**src/rtl/vec_mem_sequencer_if.sv**
```systemverilog
// Core/RAM bundle seen by the vector memory sequencer.
// The sequencer takes the slave view; the core plus RAM environment takes the master view.
// Every signal is combinational except where the sequencer registers it internally.
interface vec_mem_sequencer_if #(
  parameter int LANES = 4,
  parameter int WIDTH = 32
);
  // Core memory-stage requests
  logic             MemWriteM;
  logic [WIDTH-1:0] ALUOutM;
  logic [WIDTH-1:0] WriteDataM;
  logic             MemWriteVecM;
  logic             MemReadVecM;
  logic [WIDTH-1:0] VectorAddressM [0:LANES-1];
  logic [WIDTH-1:0] WriteDataMVec  [0:LANES-1];
  // Results returned to the core
  logic [WIDTH-1:0] ReadDataM;
  logic [WIDTH-1:0] ReadDataVecM   [0:LANES-1];
  logic             StallM;
  logic             AlignErr;
  // Single-port RAM side
  logic [WIDTH-1:0] mem_addr;
  logic [WIDTH-1:0] mem_wdata;
  logic             mem_we;
  logic [WIDTH-1:0] mem_rdata;

  modport master (
    output MemWriteM, ALUOutM, WriteDataM, MemWriteVecM, MemReadVecM,
    output VectorAddressM, WriteDataMVec, mem_rdata,
    input  ReadDataM, ReadDataVecM, StallM, AlignErr,
    input  mem_addr, mem_wdata, mem_we
  );

  modport slave (
    input  MemWriteM, ALUOutM, WriteDataM, MemWriteVecM, MemReadVecM,
    input  VectorAddressM, WriteDataMVec, mem_rdata,
    output ReadDataM, ReadDataVecM, StallM, AlignErr,
    output mem_addr, mem_wdata, mem_we
  );
endinterface

```
**src/rtl/vec_mem_sequencer.sv**
```systemverilog
// Serializes LANES-wide vector loads/stores onto a word-wide single-port RAM; scalars pass through.
// Latency: scalar 0 cycles; vector op LANES cycles, last load lane bypassed to ReadDataVecM.
// Backpressure: StallM holds the core for LANES-1 cycles; a new op may start the cycle after completion.
module vec_mem_sequencer #(
  parameter int LANES = 4,
  parameter int WIDTH = 32
) (
  input  logic                clk,
  input  logic                reset,
  vec_mem_sequencer_if.slave  bus
);

  localparam int LCW = (LANES > 1) ? $clog2(LANES) : 1;
  localparam logic [LCW-1:0] LAST_LANE = LCW'(LANES - 1);

  typedef enum logic {IDLE, BUSY} state_t;

  state_t           state;
  logic [LCW-1:0]   lc;
  logic             is_store;
  logic             align_err;
  logic [WIDTH-1:0] addr_q   [0:LANES-1];
  logic [WIDTH-1:0] wdata_q  [0:LANES-1];
  logic [WIDTH-1:0] lane_buf [0:LANES-1];
  logic [WIDTH-1:0] rdvec_q  [0:LANES-1];

  logic vec_req;
  logic last_load_lane;
  logic misaligned;
  logic we_c;
  logic stall_c;

  assign vec_req        = bus.MemWriteVecM | bus.MemReadVecM;
  assign last_load_lane = (state == BUSY) && (lc == LAST_LANE) && !is_store;

  // Flag any live lane address that is not word aligned; only looked at on capture.
  always_comb begin
    misaligned = 1'b0;
    for (int i = 0; i < LANES; i++) begin
      if (bus.VectorAddressM[i][1:0] != 2'b00) misaligned = 1'b1;
    end
  end

  // RAM port steering: captured lane while busy, live lane 0 on start, scalar otherwise.
  always_comb begin
    bus.mem_addr  = bus.ALUOutM;
    bus.mem_wdata = bus.WriteDataM;
    we_c          = bus.MemWriteM;
    stall_c       = 1'b0;
    if (state == BUSY) begin
      bus.mem_addr  = addr_q[lc];
      bus.mem_wdata = wdata_q[lc];
      we_c          = is_store;
      stall_c       = (lc != LAST_LANE);
    end else if (vec_req) begin
      bus.mem_addr  = bus.VectorAddressM[0];
      bus.mem_wdata = bus.WriteDataMVec[0];
      we_c          = bus.MemWriteVecM;
      stall_c       = 1'b1;
    end
    // Reset must silence the RAM and release the core at once, whatever the inputs say.
    bus.mem_we = we_c & reset;
    bus.StallM = stall_c & reset;
  end

  assign bus.ReadDataM = bus.mem_rdata;
  assign bus.AlignErr  = align_err;

  // Vector load result: in the final lane the last word bypasses straight from the RAM.
  always_comb begin
    for (int i = 0; i < LANES; i++) begin
      if (last_load_lane) begin
        bus.ReadDataVecM[i] = (i == LANES - 1) ? bus.mem_rdata : lane_buf[i];
      end else begin
        bus.ReadDataVecM[i] = rdvec_q[i];
      end
    end
  end

  // Sequencer FSM: capture the op on start, walk lanes, publish load data on the last lane.
  always_ff @(posedge clk or negedge reset) begin
    if (!reset) begin
      state     <= IDLE;
      lc        <= '0;
      is_store  <= 1'b0;
      align_err <= 1'b0;
      for (int i = 0; i < LANES; i++) begin
        addr_q[i]   <= '0;
        wdata_q[i]  <= '0;
        lane_buf[i] <= '0;
        rdvec_q[i]  <= '0;
      end
    end else begin
      case (state)
        IDLE: begin
          if (vec_req) begin
            state    <= BUSY;
            lc       <= LCW'(1);
            // A simultaneous load+store request is handled as a store.
            is_store <= bus.MemWriteVecM;
            for (int i = 0; i < LANES; i++) begin
              addr_q[i]  <= bus.VectorAddressM[i];
              wdata_q[i] <= bus.WriteDataMVec[i];
            end
            if (!bus.MemWriteVecM) lane_buf[0] <= bus.mem_rdata;
            if (misaligned) align_err <= 1'b1;
          end
        end
        BUSY: begin
          if (!is_store) lane_buf[lc] <= bus.mem_rdata;
          if (lc == LAST_LANE) begin
            state <= IDLE;
            lc    <= '0;
            if (!is_store) begin
              for (int i = 0; i < LANES; i++) begin
                rdvec_q[i] <= (i == LANES - 1) ? bus.mem_rdata : lane_buf[i];
              end
            end
          end else begin
            lc <= lc + 1'b1;
          end
        end
        default: begin
          state <= IDLE;
          lc    <= '0;
        end
      endcase
    end
  end

endmodule

```
**src/flat_wrapper.sv**
```systemverilog
// flat-port wrapper written by rule: the top's interface ports become plain ports
module vec_mem_sequencer_flat 
#(
  parameter int LANES = 4,
  parameter int WIDTH = 32
)
  (clk, reset, bus_MemWriteM, bus_ALUOutM, bus_WriteDataM, bus_MemWriteVecM, bus_MemReadVecM, bus_VectorAddressM, bus_WriteDataMVec, bus_mem_rdata, bus_ReadDataM, bus_ReadDataVecM, bus_StallM, bus_AlignErr, bus_mem_addr, bus_mem_wdata, bus_mem_we);
  vec_mem_sequencer_if #(.LANES(LANES), .WIDTH(WIDTH)) bus_i ();
  input  logic clk;
  input  logic reset;
  input wire logic [$bits(bus_i.MemWriteM)-1:0] bus_MemWriteM;
  input wire logic [$bits(bus_i.ALUOutM)-1:0] bus_ALUOutM;
  input wire logic [$bits(bus_i.WriteDataM)-1:0] bus_WriteDataM;
  input wire logic [$bits(bus_i.MemWriteVecM)-1:0] bus_MemWriteVecM;
  input wire logic [$bits(bus_i.MemReadVecM)-1:0] bus_MemReadVecM;
  input wire logic [$bits(bus_i.VectorAddressM)-1:0] bus_VectorAddressM;
  input wire logic [$bits(bus_i.WriteDataMVec)-1:0] bus_WriteDataMVec;
  input wire logic [$bits(bus_i.mem_rdata)-1:0] bus_mem_rdata;
  output wire logic [$bits(bus_i.ReadDataM)-1:0] bus_ReadDataM;
  output wire logic [$bits(bus_i.ReadDataVecM)-1:0] bus_ReadDataVecM;
  output wire logic [$bits(bus_i.StallM)-1:0] bus_StallM;
  output wire logic [$bits(bus_i.AlignErr)-1:0] bus_AlignErr;
  output wire logic [$bits(bus_i.mem_addr)-1:0] bus_mem_addr;
  output wire logic [$bits(bus_i.mem_wdata)-1:0] bus_mem_wdata;
  output wire logic [$bits(bus_i.mem_we)-1:0] bus_mem_we;
  assign bus_i.MemWriteM = bus_MemWriteM;
  assign bus_i.ALUOutM = bus_ALUOutM;
  assign bus_i.WriteDataM = bus_WriteDataM;
  assign bus_i.MemWriteVecM = bus_MemWriteVecM;
  assign bus_i.MemReadVecM = bus_MemReadVecM;
  assign bus_i.VectorAddressM = {>>{bus_VectorAddressM}};
  assign bus_i.WriteDataMVec = {>>{bus_WriteDataMVec}};
  assign bus_i.mem_rdata = bus_mem_rdata;
  assign bus_ReadDataM = bus_i.ReadDataM;
  assign bus_ReadDataVecM = {>>{bus_i.ReadDataVecM}};
  assign bus_StallM = bus_i.StallM;
  assign bus_AlignErr = bus_i.AlignErr;
  assign bus_mem_addr = bus_i.mem_addr;
  assign bus_mem_wdata = bus_i.mem_wdata;
  assign bus_mem_we = bus_i.mem_we;
  vec_mem_sequencer #(.LANES(LANES), .WIDTH(WIDTH)) u_core (.clk(clk), .reset(reset), .bus(bus_i));
endmodule
```
**config.mk**
```make
export PLATFORM = asap7
export DESIGN_NAME = vec_mem_sequencer_flat
export DESIGN_NICKNAME = d
export VERILOG_FILES = /design/src/rtl/vec_mem_sequencer_if.sv /design/src/rtl/vec_mem_sequencer.sv /design/src/flat_wrapper.sv
export SDC_FILE = /design/constraint.sdc
export NUM_CORES = 1
export LEC_CHECK = 0
export BUFFER_PORTS_ARGS = -buffer_cell BUFx2_ASAP7_75t_R
export CORE_MARGIN = 1
export CORE_UTILIZATION = 48
export CORNER = BC
export DETAILED_ROUTE_END_ITERATION = 8
export PLACE_DENSITY = 0.81
export SLEW_MARGIN = 40
export SYNTH_ARGS = -nofsm -noshare
export SYNTH_HDL_FRONTEND = slang
export SYNTH_SLANG_ARGS = --single-unit
```
**constraint.sdc**
```tcl
# times in ps, capacitances in fF
create_clock -name clk -period 200 [get_ports clk]
set_input_delay 10 -clock clk [delete_from_list [all_inputs] [get_ports clk]]
set_output_delay 10 -clock clk [all_outputs]
set_load 5 [all_outputs]
```
== Word level (Yosys, flattened, before mapping) ==
Index checks and enable logic that the tools add are counted.

* Logic and storage cells: 81
* Input port bits: 357
* Bits in registers: 517
* Output and inout bits: 227

* Reduce and logical (&&, ||, !) cells: 13
* Magnitude comparators: 2
* Bitwise operators: 6
* Mux-type cells: 34
* Eq/ne operators: 5
* Add/sub/neg operators: 1

{| class="wikitable"
|+ Operator list
! kind !! count
|-
| 2-to-1 mux 32 bit || 15
|-
| binary-select mux 32 bit (select 2 bit) || 2
|-
| bitwise mux 128 bit || 1
|-
| 2-to-1 mux 128 bit || 1
|-
| demux 32 bit (select 2 bit) || 1
|-
| case mux 32 bit (2 select lines) || 1
|-
| 2-to-1 mux 1 bit || 9
|-
| AND reduction 3 bit || 3
|-
| nonzero test 2 bit || 4
|-
| inequality test 2 bit (second input constant) || 3
|-
| 2-to-1 mux 2 bit || 2
|-
| case mux 2 bit (2 select lines) || 1
|-
| AND reduction 2 bit || 2
|-
| greater-or-equal comparator 3 bit (second input constant) || 1
|-
| logical AND 1 bit || 3
|-
| less-than comparator 3 x 1 -> 1 bit (second input constant) || 1
|-
| NOT 2 -> 3 bit || 1
|-
| adder 2 x 1 -> 2 bit (second input constant) || 1
|-
| AND 1 bit || 2
|-
| == test 2 bit (second input constant) || 1
|-
| inequality test 2 x 1 -> 1 bit (second input constant) || 1
|-
| NOT 1 bit || 2
|-
| case mux 1 bit (2 select lines) || 1
|-
| zero test 1 bit || 1
|-
| OR 1 bit || 1
|}

== Depth between registers and ports, before layout ==
Gate-level depths: netlist of run 1.

* Depth in word-level cells: 8
* Depth in mapped cells: 7
* Depth with buffers taken out: 4

== Least setup slack after synthesis of run 1 ==
No wires, ideal clock.

* Kind: register to register
* Start: register u_core.lc[0]
* End: register u_core.rdvec_q[75] (netlist name)
* Cell stages (with the launch flop): 7
* Arrival: 170.8 ps
* Buffers on the path: 3
* Period minus slack after synthesis: 190.1 ps
* Required time: 180.8 ps
* Setup slack: 9.9 ps
* Library setup time: 19.2 ps
* Cell sequence: DFFASRHQNx1 BUFx4f OR2x2 OR3x1 BUFx3 BUFx3 AOI21x1

* Word-level cells in the longest chain between the ends: 2

{| class="wikitable"
|+ RTL lines
! item !! line !! RTL
|-
| from (decl) || vec_mem_sequencer.sv:19 || <nowiki>logic [LCW-1:0] lc;</nowiki>
|-
| from (signal assigned) || vec_mem_sequencer.sv:120 || <nowiki>lc <= lc + 1'b1;</nowiki>
|-
| == test 2 bit || vec_mem_sequencer.sv:111 || <nowiki>if (lc == LAST_LANE) begin</nowiki>
|-
| AND reduction 3 bit (no line) || n/a ||
|-
| to (signal, indexed assignment) || vec_mem_sequencer.sv:116 || <nowiki>rdvec_q[i] <= (i == LANES - 1) ? bus.mem_rdata : lane_buf[i];</nowiki>
|-
| to (decl) || vec_mem_sequencer.sv:25 || <nowiki>logic [WIDTH-1:0] rdvec_q [0:LANES-1];</nowiki>
|}

Every way passes these cells.
A chain may end at the register's enable or synchronous reset.

== Worst setup path after layout of run 1 ==
* Start: register u_core.lc[0]
* End: output port bus_ReadDataVecM[38]

* Word-level cells in the longest chain between the ends: 4

{| class="wikitable"
|+ RTL lines
! item !! line !! RTL
|-
| == test 2 bit || vec_mem_sequencer.sv:34 || <nowiki>assign last_load_lane = (state == BUSY) && (lc == LAST_LANE) && !is_store;</nowiki>
|-
| logical AND 1 bit (2 in a row) || vec_mem_sequencer.sv:34 ||
|-
| 2-to-1 mux 32 bit || vec_mem_sequencer.sv:72 || <nowiki>if (last_load_lane) begin</nowiki>
|-
| to (decl) || flat_wrapper.sv:20 || <nowiki>output wire logic [$bits(bus_i.ReadDataVecM)-1:0] bus_ReadDataVecM;</nowiki>
|}

Every way passes these cells.

==> results_dict.tcl, run 1 <==
set metrics [dict create \
    status "complete, but fails checks" \
    violations "negative setup slack" \
    finalNonFillerCells 5142 \
    htreeDepth 1 \
    fin_tns_setup_ps -18918 \
    ys.warnings.count 1 \
    ys_ff_latch 485 \
    tightest_slew_ps 131 \
    numPortBuffers 583 \
    coreArea_sq_um 706 \
    grt_usage 0.166 \
    crit_required_ps 190 \
    rows 98 \
    fill_cells 1705 \
    reg2reg_slack_ps -36 \
    antenna_left 0 \
    grt_remaining_overflow 0 \
    dr.first_iter.drc_count 1173 \
    slowest_stage "DFFASRHQNx1" \
    final_common_cell "BUFx2" \
    cts_root_buf "BUFx8" \
    fin_crit_ps 289 \
    drive_above_1_share 0.543 \
    clkSinkCount 485 \
    syn_avg_cell_area_sq_um 0.149 \
    dp.cells 3578 \
    maxCapViolations 0 \
    top_layer "M7" \
    area_growth_syn_to_layout_pct 65.8 \
    clk_latency_ps 75 \
    synth_cells 2308 \
    maxSlewHeadroom 0.590 \
    critPathTopFamily "buffers and inverters" \
    dp_hpwl_um 6750 \
    viasPerCell 7.71 \
    synth_cell_types 24 \
    peakVddDrop_v 0.0283 \
    numCtsBuffers 26 \
    cp-start-kind "flop" \
    diodes 0 \
    fin_skew_ps 7.76 \
    yosysSeqAreaShare 0.536 \
    p_sw_frac 0.406 \
    worstSetupEndpointType "primary output" \
    p_clk_frac 0.103 \
    cp_max_fo 6 \
    die_w_um 28.7 \
    power.leakage_nw 310 \
    final_util 0.806 \
    combPwrFrac 0.614 \
    firstDrtPassIters 7 \
    p_sw_mw 10.9 \
    internal_power_mw 16.0 \
    die_height_um 28.7 \
    grt_max_degree 59 \
    hold_path.class "input port to flop" \
    finalNetCount 5237 \
    m2_length_um 3720 \
    setup_viol 560 \
    rsz0062_at_grt "yes" \
    pwr-share-seq 0.283 \
    clk_path_buf_depth 3 \
    initial_core_util 0.486 \
    clkTransAtPathRegs_ps 18 \
    multiInputGateArea_sq_um 141 \
    gp_congestion 0.589 \
    crit_chain "OR2x2 > OR3x4 > BUFx6f > BUFx12f > BUFx12f > AOI21x1 > BUFx3" \
    cts_tree "done" \
    ff_latch_area_sq_um 184 \
    grt_first_pass_wirelength_um 17400 \
    grt_pass1_vias 29600 \
    num_vias 39700 \
    syn_area_sq_um 343 \
    max_stage_delay_ps 50 \
    drt-total-wl_um 16000 \
    critPathKind "flop to primary output" \
    wl_m3_um 7960 \
    fmax_mhz 3460 \
    setup_ws_ps -88.8 \
    routedWlPerCell_um 3.11 \
    finalMaxSlewViolations 0 \
    m4_length_um 3240 \
    critPathMostFrequentCell "BUFx12f" \
    power_density_mw_per_mm2 47400 \
    drc 0 \
    period_share 1.44 \
    cp_num_buf_inv 4 \
    pin_count 584 \
    dieArea_sq_um 825 \
    mostFrequentLayoutCells "BUFx2 (1732), AO21x1 (579), DFFASRHQNx1 (485), TIEHIx1 (485), NOR2x1 (316)" \
    hold_viol 0 \
    cp.arrival_ps 279 \
]
## repair_timing
item                       4_1_cts  5_1_grt
setup endpoints to repair      265      505
setup buffers                   58       66
pin swaps                       15       24
gates resized for setup        478      246
hold endpoints to repair       748      255
cloned                          30       29
hold buffers                   744      595
## registers in the layout, summed over array words and instances, names as in the netlist
signal               count
u_core.addr_q          128
u_core.rdvec_q         128
u_core.wdata_q         128
u_core.lane_buf         96
u_core.lc                2
u_core.bus.AlignErr      1
u_core.is_store          1
u_core.state             1
## worst register-to-register path, stage by stage (launching register included)
cell	delay [ps]
DFFASRHQNx1	50
OR2x2	21
OR3x4	39
BUFx6f	19
BUFx12f	15
BUFx12f	23
AOI21x1	13
BUFx3	16
BUFx3	11
BUFx3	12
## layer usage
layer,vias up,GRT usage
M7,-,0
M6,6,0
M5,26,0.0380
M4,1021,0.0652
M3,6376,0.349
M2,19900,0.361
M1,12300,-
## cells by family after synthesis
kind of cell	Yosys count	share of synthesized area
buffers and inverters	385	0.0717
other	1	0.000128
XOR/XNOR	1	0.000468
AND/OR/NAND/NOR	658	0.168
flip-flops	485	0.536
AO/OA/AOI/OAI	778	0.223
## power groups by stage
stage	registers (mW)	logic, mW	clock network (mW)
floorplan	7.24	8.67	0
global placement	7.36	11.4	0
detailed placement	7.38	11.4	0
CTS	7.34	14.0	2.71
global route	7.65	16.7	2.84
finish	7.62	16.6	2.79
## Yosys cell counts, drive strengths merged
cell type	count	area share
AO21	581	0.15
DFFASRHQN	485	0.54
NOR2	355	0.091
BUF	219	0.051
INV	166	0.021
AND3	132	0.034
AND2	131	0.034
OA21	67	0.020
AOI21	65	0.022
AO222	64	0.033
NAND2	32	0.0082
AND4	2	0.00060
OR2	2	0.00051
OR3	2	0.00051
OAI21	1	0.00034
OR4	1	0.00030
OR5	1	0.00034
TIEHI	1	0.00013
XNOR2	1	0.00047
## layout make-up
class / instances / area share
clock buffer: 38 / 0.0175
clock inverter: 6 / 0.00136
inverter: 166 / 0.0129
multi-input combinational: 1438 / 0.247
sequential: 485 / 0.323
tap: 246 / 0.0126
tie: 485 / 0.0373
timing repair buffer: 2278 / 0.348
## per-stage QoR
| step | instance area [sq um] | power [mW] | hold slack [ps] | setup WS [ps] |
|---|---|---|---|---|
| CTS | 505 | 24.0 | -44.9 | -78.9 |
| global route | 569 | 27.2 | -0.184 | -91.8 |
| floorplan | 364 | 15.9 | -6.90 | 9.94 |
| finish | 569 | 27.0 | 1.97 | -88.8 |
| global placement | 416 | 18.7 | 24.8 | -7.52 |
| detailed placement | 416 | 18.8 | 24.9 | -7.65 |
## final timing paths
kind / startpoint / end / cells past startpoint
max: u_core.lc[0]$_DFFE_PN0P_ / bus_ReadDataVecM[38] / 7
min: bus_WriteDataMVec[59] / u_core.wdata_q[59]$_DFFE_PN0P_ / 7
max reg2reg: u_core.lc[0]$_DFFE_PN0P_ / u_core.rdvec_q[38]$_DFFE_PN0P_ / 9
min reg2reg: u_core.rdvec_q[71]$_DFFE_PN0P_ / u_core.rdvec_q[71]$_DFFE_PN0P_ / 1
max in group asynchronous: reset / u_core.wdata_q[107]$_DFFE_PN0P_ / 7
min in group asynchronous: reset / u_core.wdata_q[80]$_DFFE_PN0P_ / 6
Power figures use the tool's default switching activity.
==> run 2: changes to the inputs <==
--- a/config.mk
+++ b/config.mk
@@ -5,12 +5,13 @@
 export SDC_FILE = /design/constraint.sdc
 export NUM_CORES = 1
 export LEC_CHECK = 0
+export ABC_AREA = 1
 export BUFFER_PORTS_ARGS = -buffer_cell BUFx2_ASAP7_75t_R
 export CORE_MARGIN = 1
 export CORE_UTILIZATION = 48
 export CORNER = BC
 export DETAILED_ROUTE_END_ITERATION = 8
-export PLACE_DENSITY = 0.81
+export PLACE_DENSITY = 0.83
 export SLEW_MARGIN = 40
 export SYNTH_ARGS = -nofsm -noshare
 export SYNTH_HDL_FRONTEND = slang
==> results_dict.tcl, run 2 <==
set metrics [dict create \
    synth_cell_types 21 \
    viasPerCell 7.30 \
    drive_above_1_share 0.479 \
    cp.arrival_ps 280 \
    top_regs "u_core.addr_q: 128 flops, u_core.rdvec_q: 128 flops, u_core.wdata_q: 128 flops" \
    cts_tree "done" \
    combPwrFrac 0.612 \
    violations "negative setup slack" \
    ys_ff_latch 485 \
    numCtsBuffers 26 \
    grt_remaining_overflow 0 \
    fin_skew_ps 8.08 \
    rsz0062_at_grt "yes" \
    maxSlewHeadroom 0.660 \
    routedWlPerCell_um 2.98 \
    synth_ff_type "DFFASRHQNx1" \
    pwr-share-seq 0.282 \
    diodes 0 \
    fin_crit_ps 290 \
    mostFrequentLayoutCells "BUFx2 (1857), DFFASRHQNx1 (485), TIEHIx1 (485), INVx1 (452), NAND2x1 (379)" \
    dp_slack_ps -1.89 \
    drt-total-wl_um 16700 \
    cp-start-kind "flop" \
    critPathKind "flop to primary output" \
    final_common_cell "BUFx2" \
    multiInputGateArea_sq_um 166 \
    fin_hold_ws_ps 3.17 \
    setup_viol 296 \
    fmax_mhz 3450 \
    ff_latch_area_sq_um 184 \
    coreArea_sq_um 779 \
    antenna_left 0 \
    pin_count 584 \
    period_share 1.45 \
    crit_chain "BUFx3 > BUFx6f > BUFx10 > NAND2x2 > AOI21x1 > OAI21x1 > NAND2x1 > BUFx2" \
    synth_area_leader_cell "DFFASRHQNx1" \
    p_clk_frac 0.105 \
    die_height_um 30.1 \
    final_area_sq_um 591 \
    grt_pass1_vias 33700 \
    max_stage_delay_ps 45 \
    worstSetupEndpointType "primary output" \
    area_growth_syn_to_layout_pct 56.3 \
    ys.warnings.count 1 \
    final_util 0.759 \
    yosysSeqAreaShare 0.486 \
    crit_required_ps 190 \
    async_flop_share 1.00 \
    clkSinkCount 485 \
    synth_commonest_cells "NAND2x1 (489), DFFASRHQNx1 (485), INVx1 (453), NOR2x1 (395), AO21x1 (323)" \
    maxCapViolations 0 \
    grt_max_degree 70 \
    dp.cells 4140 \
    dp_hpwl_um 7470 \
    synth_cells 2813 \
    p_sw_frac 0.455 \
    dr.first_iter.drc_count 1215 \
    syn_area_sq_um 379 \
    tightest_slew_ps 109 \
    cp_max_fo 23 \
    rows 103 \
    initial_core_util 0.486 \
    numPortBuffers 583 \
    drc 0 \
    yosysMostFrequentCell "NAND2x1" \
    place_area_sq_um 457 \
    grt_first_pass_wirelength_um 19100 \
    clkTransAtPathRegs_ps 22 \
    cts_root_buf "BUFx8" \
    p_sw_mw 12.2 \
    syn_avg_cell_area_sq_um 0.135 \
    setup_ws_ps -90.2 \
    power_density_mw_per_mm2 45200 \
    netlist_top_cells_area "DFFASRHQNx1 (49%), NAND2x1 (11%), NOR2x1 (9.1%)" \
    finalNonFillerCells 5616 \
    finalMaxSlewViolations 0 \
    clk_path_buf_depth 3 \
    clk_latency_ps 77 \
    peakVddDrop_v 0.0179 \
    slowest_stage "DFFASRHQNx1" \
    grt_usage 0.169 \
    num_vias 41000 \
    htreeDepth 1 \
    die_w_um 30.1 \
    finalNetCount 5695 \
    dieArea_sq_um 905 \
    synth_top_area_share 0.486 \
    hold_path.class "input port to flop" \
    fill_cells 2328 \
    status "complete, but fails checks" \
    gp_congestion 0.606 \
    internal_power_mw 14.6 \
    hold_viol 0 \
    firstDrtPassIters 4 \
    power.leakage_nw 315 \
]
## run 2: area by class of cell
| cell class | instances | area share |
|---|---|---|
| Clock inverter | 16 | 0.00362 |
| Sequential cell | 485 | 0.311 |
| Tie cell | 485 | 0.0359 |
| Tap cell | 258 | 0.0127 |
| Timing Repair Buffer | 2215 | 0.307 |
| Clock buffer | 32 | 0.0155 |
| Inverter | 455 | 0.0340 |
| Multi-Input combinational cell | 1669 | 0.280 |
| Timing Repair inverter | 1 | 0.000173 |
## run 2: kinds of logic (layout without fill, tap and decap cells)
kind of cell           count (synthesis)  after routing  share of synthesized area
and+or+nand+nor                     1021           1021                      0.248
buffers and inverters                658           2719                     0.0963
AOI/OAI and AO/OA                    648            648                      0.170
DFF                                  485            485                      0.486
other                                  1            485                   0.000116
## run 2: path summary, 6_finish.rpt
kind | from | endpoint | slack, ps | cells past startpoint
max in group asynchronous | reset | u_core.wdata_q[39]$_DFFE_PN0P_ | 67 | 10
max reg2reg | u_core.lc[1]$_DFFE_PN0P_ | u_core.lane_buf[79]$_DFFE_PN0P_ | -23 | 9
min reg2reg | u_core.lane_buf[126]$_DFFE_PN0P_ | u_core.rdvec_q[126]$_DFFE_PN0P_ | 43 | 1
min in group asynchronous | reset | u_core.rdvec_q[111]$_DFFE_PN0P_ | 5 | 7
min | bus_WriteDataMVec[41] | u_core.wdata_q[41]$_DFFE_PN0P_ | 3 | 7
max | u_core.lc[0]$_DFFE_PN0P_ | bus_mem_wdata[21] | -90 | 8
## run 2: layer usage
layer | wire length, um | global-route usage
M7 | 76 | 0.00154
M6 | 31 | 0
M5 | 2150 | 0.0775
M4 | 2640 | 0.0475
M3 | 8160 | 0.363
M2 | 3690 | 0.340
## run 2: power by group through the flow
stage / registers [mW] / logic [mW] / clock network [mW]
5_1_grt: 7.58 / 16.6 / 2.88
3_5_place_dp: 7.44 / 12.8 / 0
6_report: 7.55 / 16.4 / 2.82
3_3_place_gp: 7.41 / 12.7 / 0
2_1_floorplan: 7.32 / 9.98 / 0
4_1_cts: 7.36 / 14.9 / 2.76
## run 2: what timing repair did
| item | in CTS | in global routing |
|---|---|---|
| gates resized for setup | 308 | 63 |
| setup endpoints to repair | 248 | 314 |
| pin swaps | 132 | 110 |
| setup buffers | 29 | 5 |
| hold endpoints to repair | 676 | 180 |
| gates cloned | 17 | 4 |
| hold buffers | 849 | 524 |
## run 2: stage by stage
step                TNS [ps]  power [mW]
finish                -15100        26.7
global route          -17095        27.1
CTS                   -14270        25.0
detailed placement     -15.0        20.3
global placement           0        20.1
floorplan                  0        17.3
## run 2: critical path, delay by kind of cell, from the launching register on
family	cells	cell delay, ps
buffers and inverters	4	77
DFF	1	45
AOI/OAI and AO/OA	2	26
and+or+nand+nor	2	31
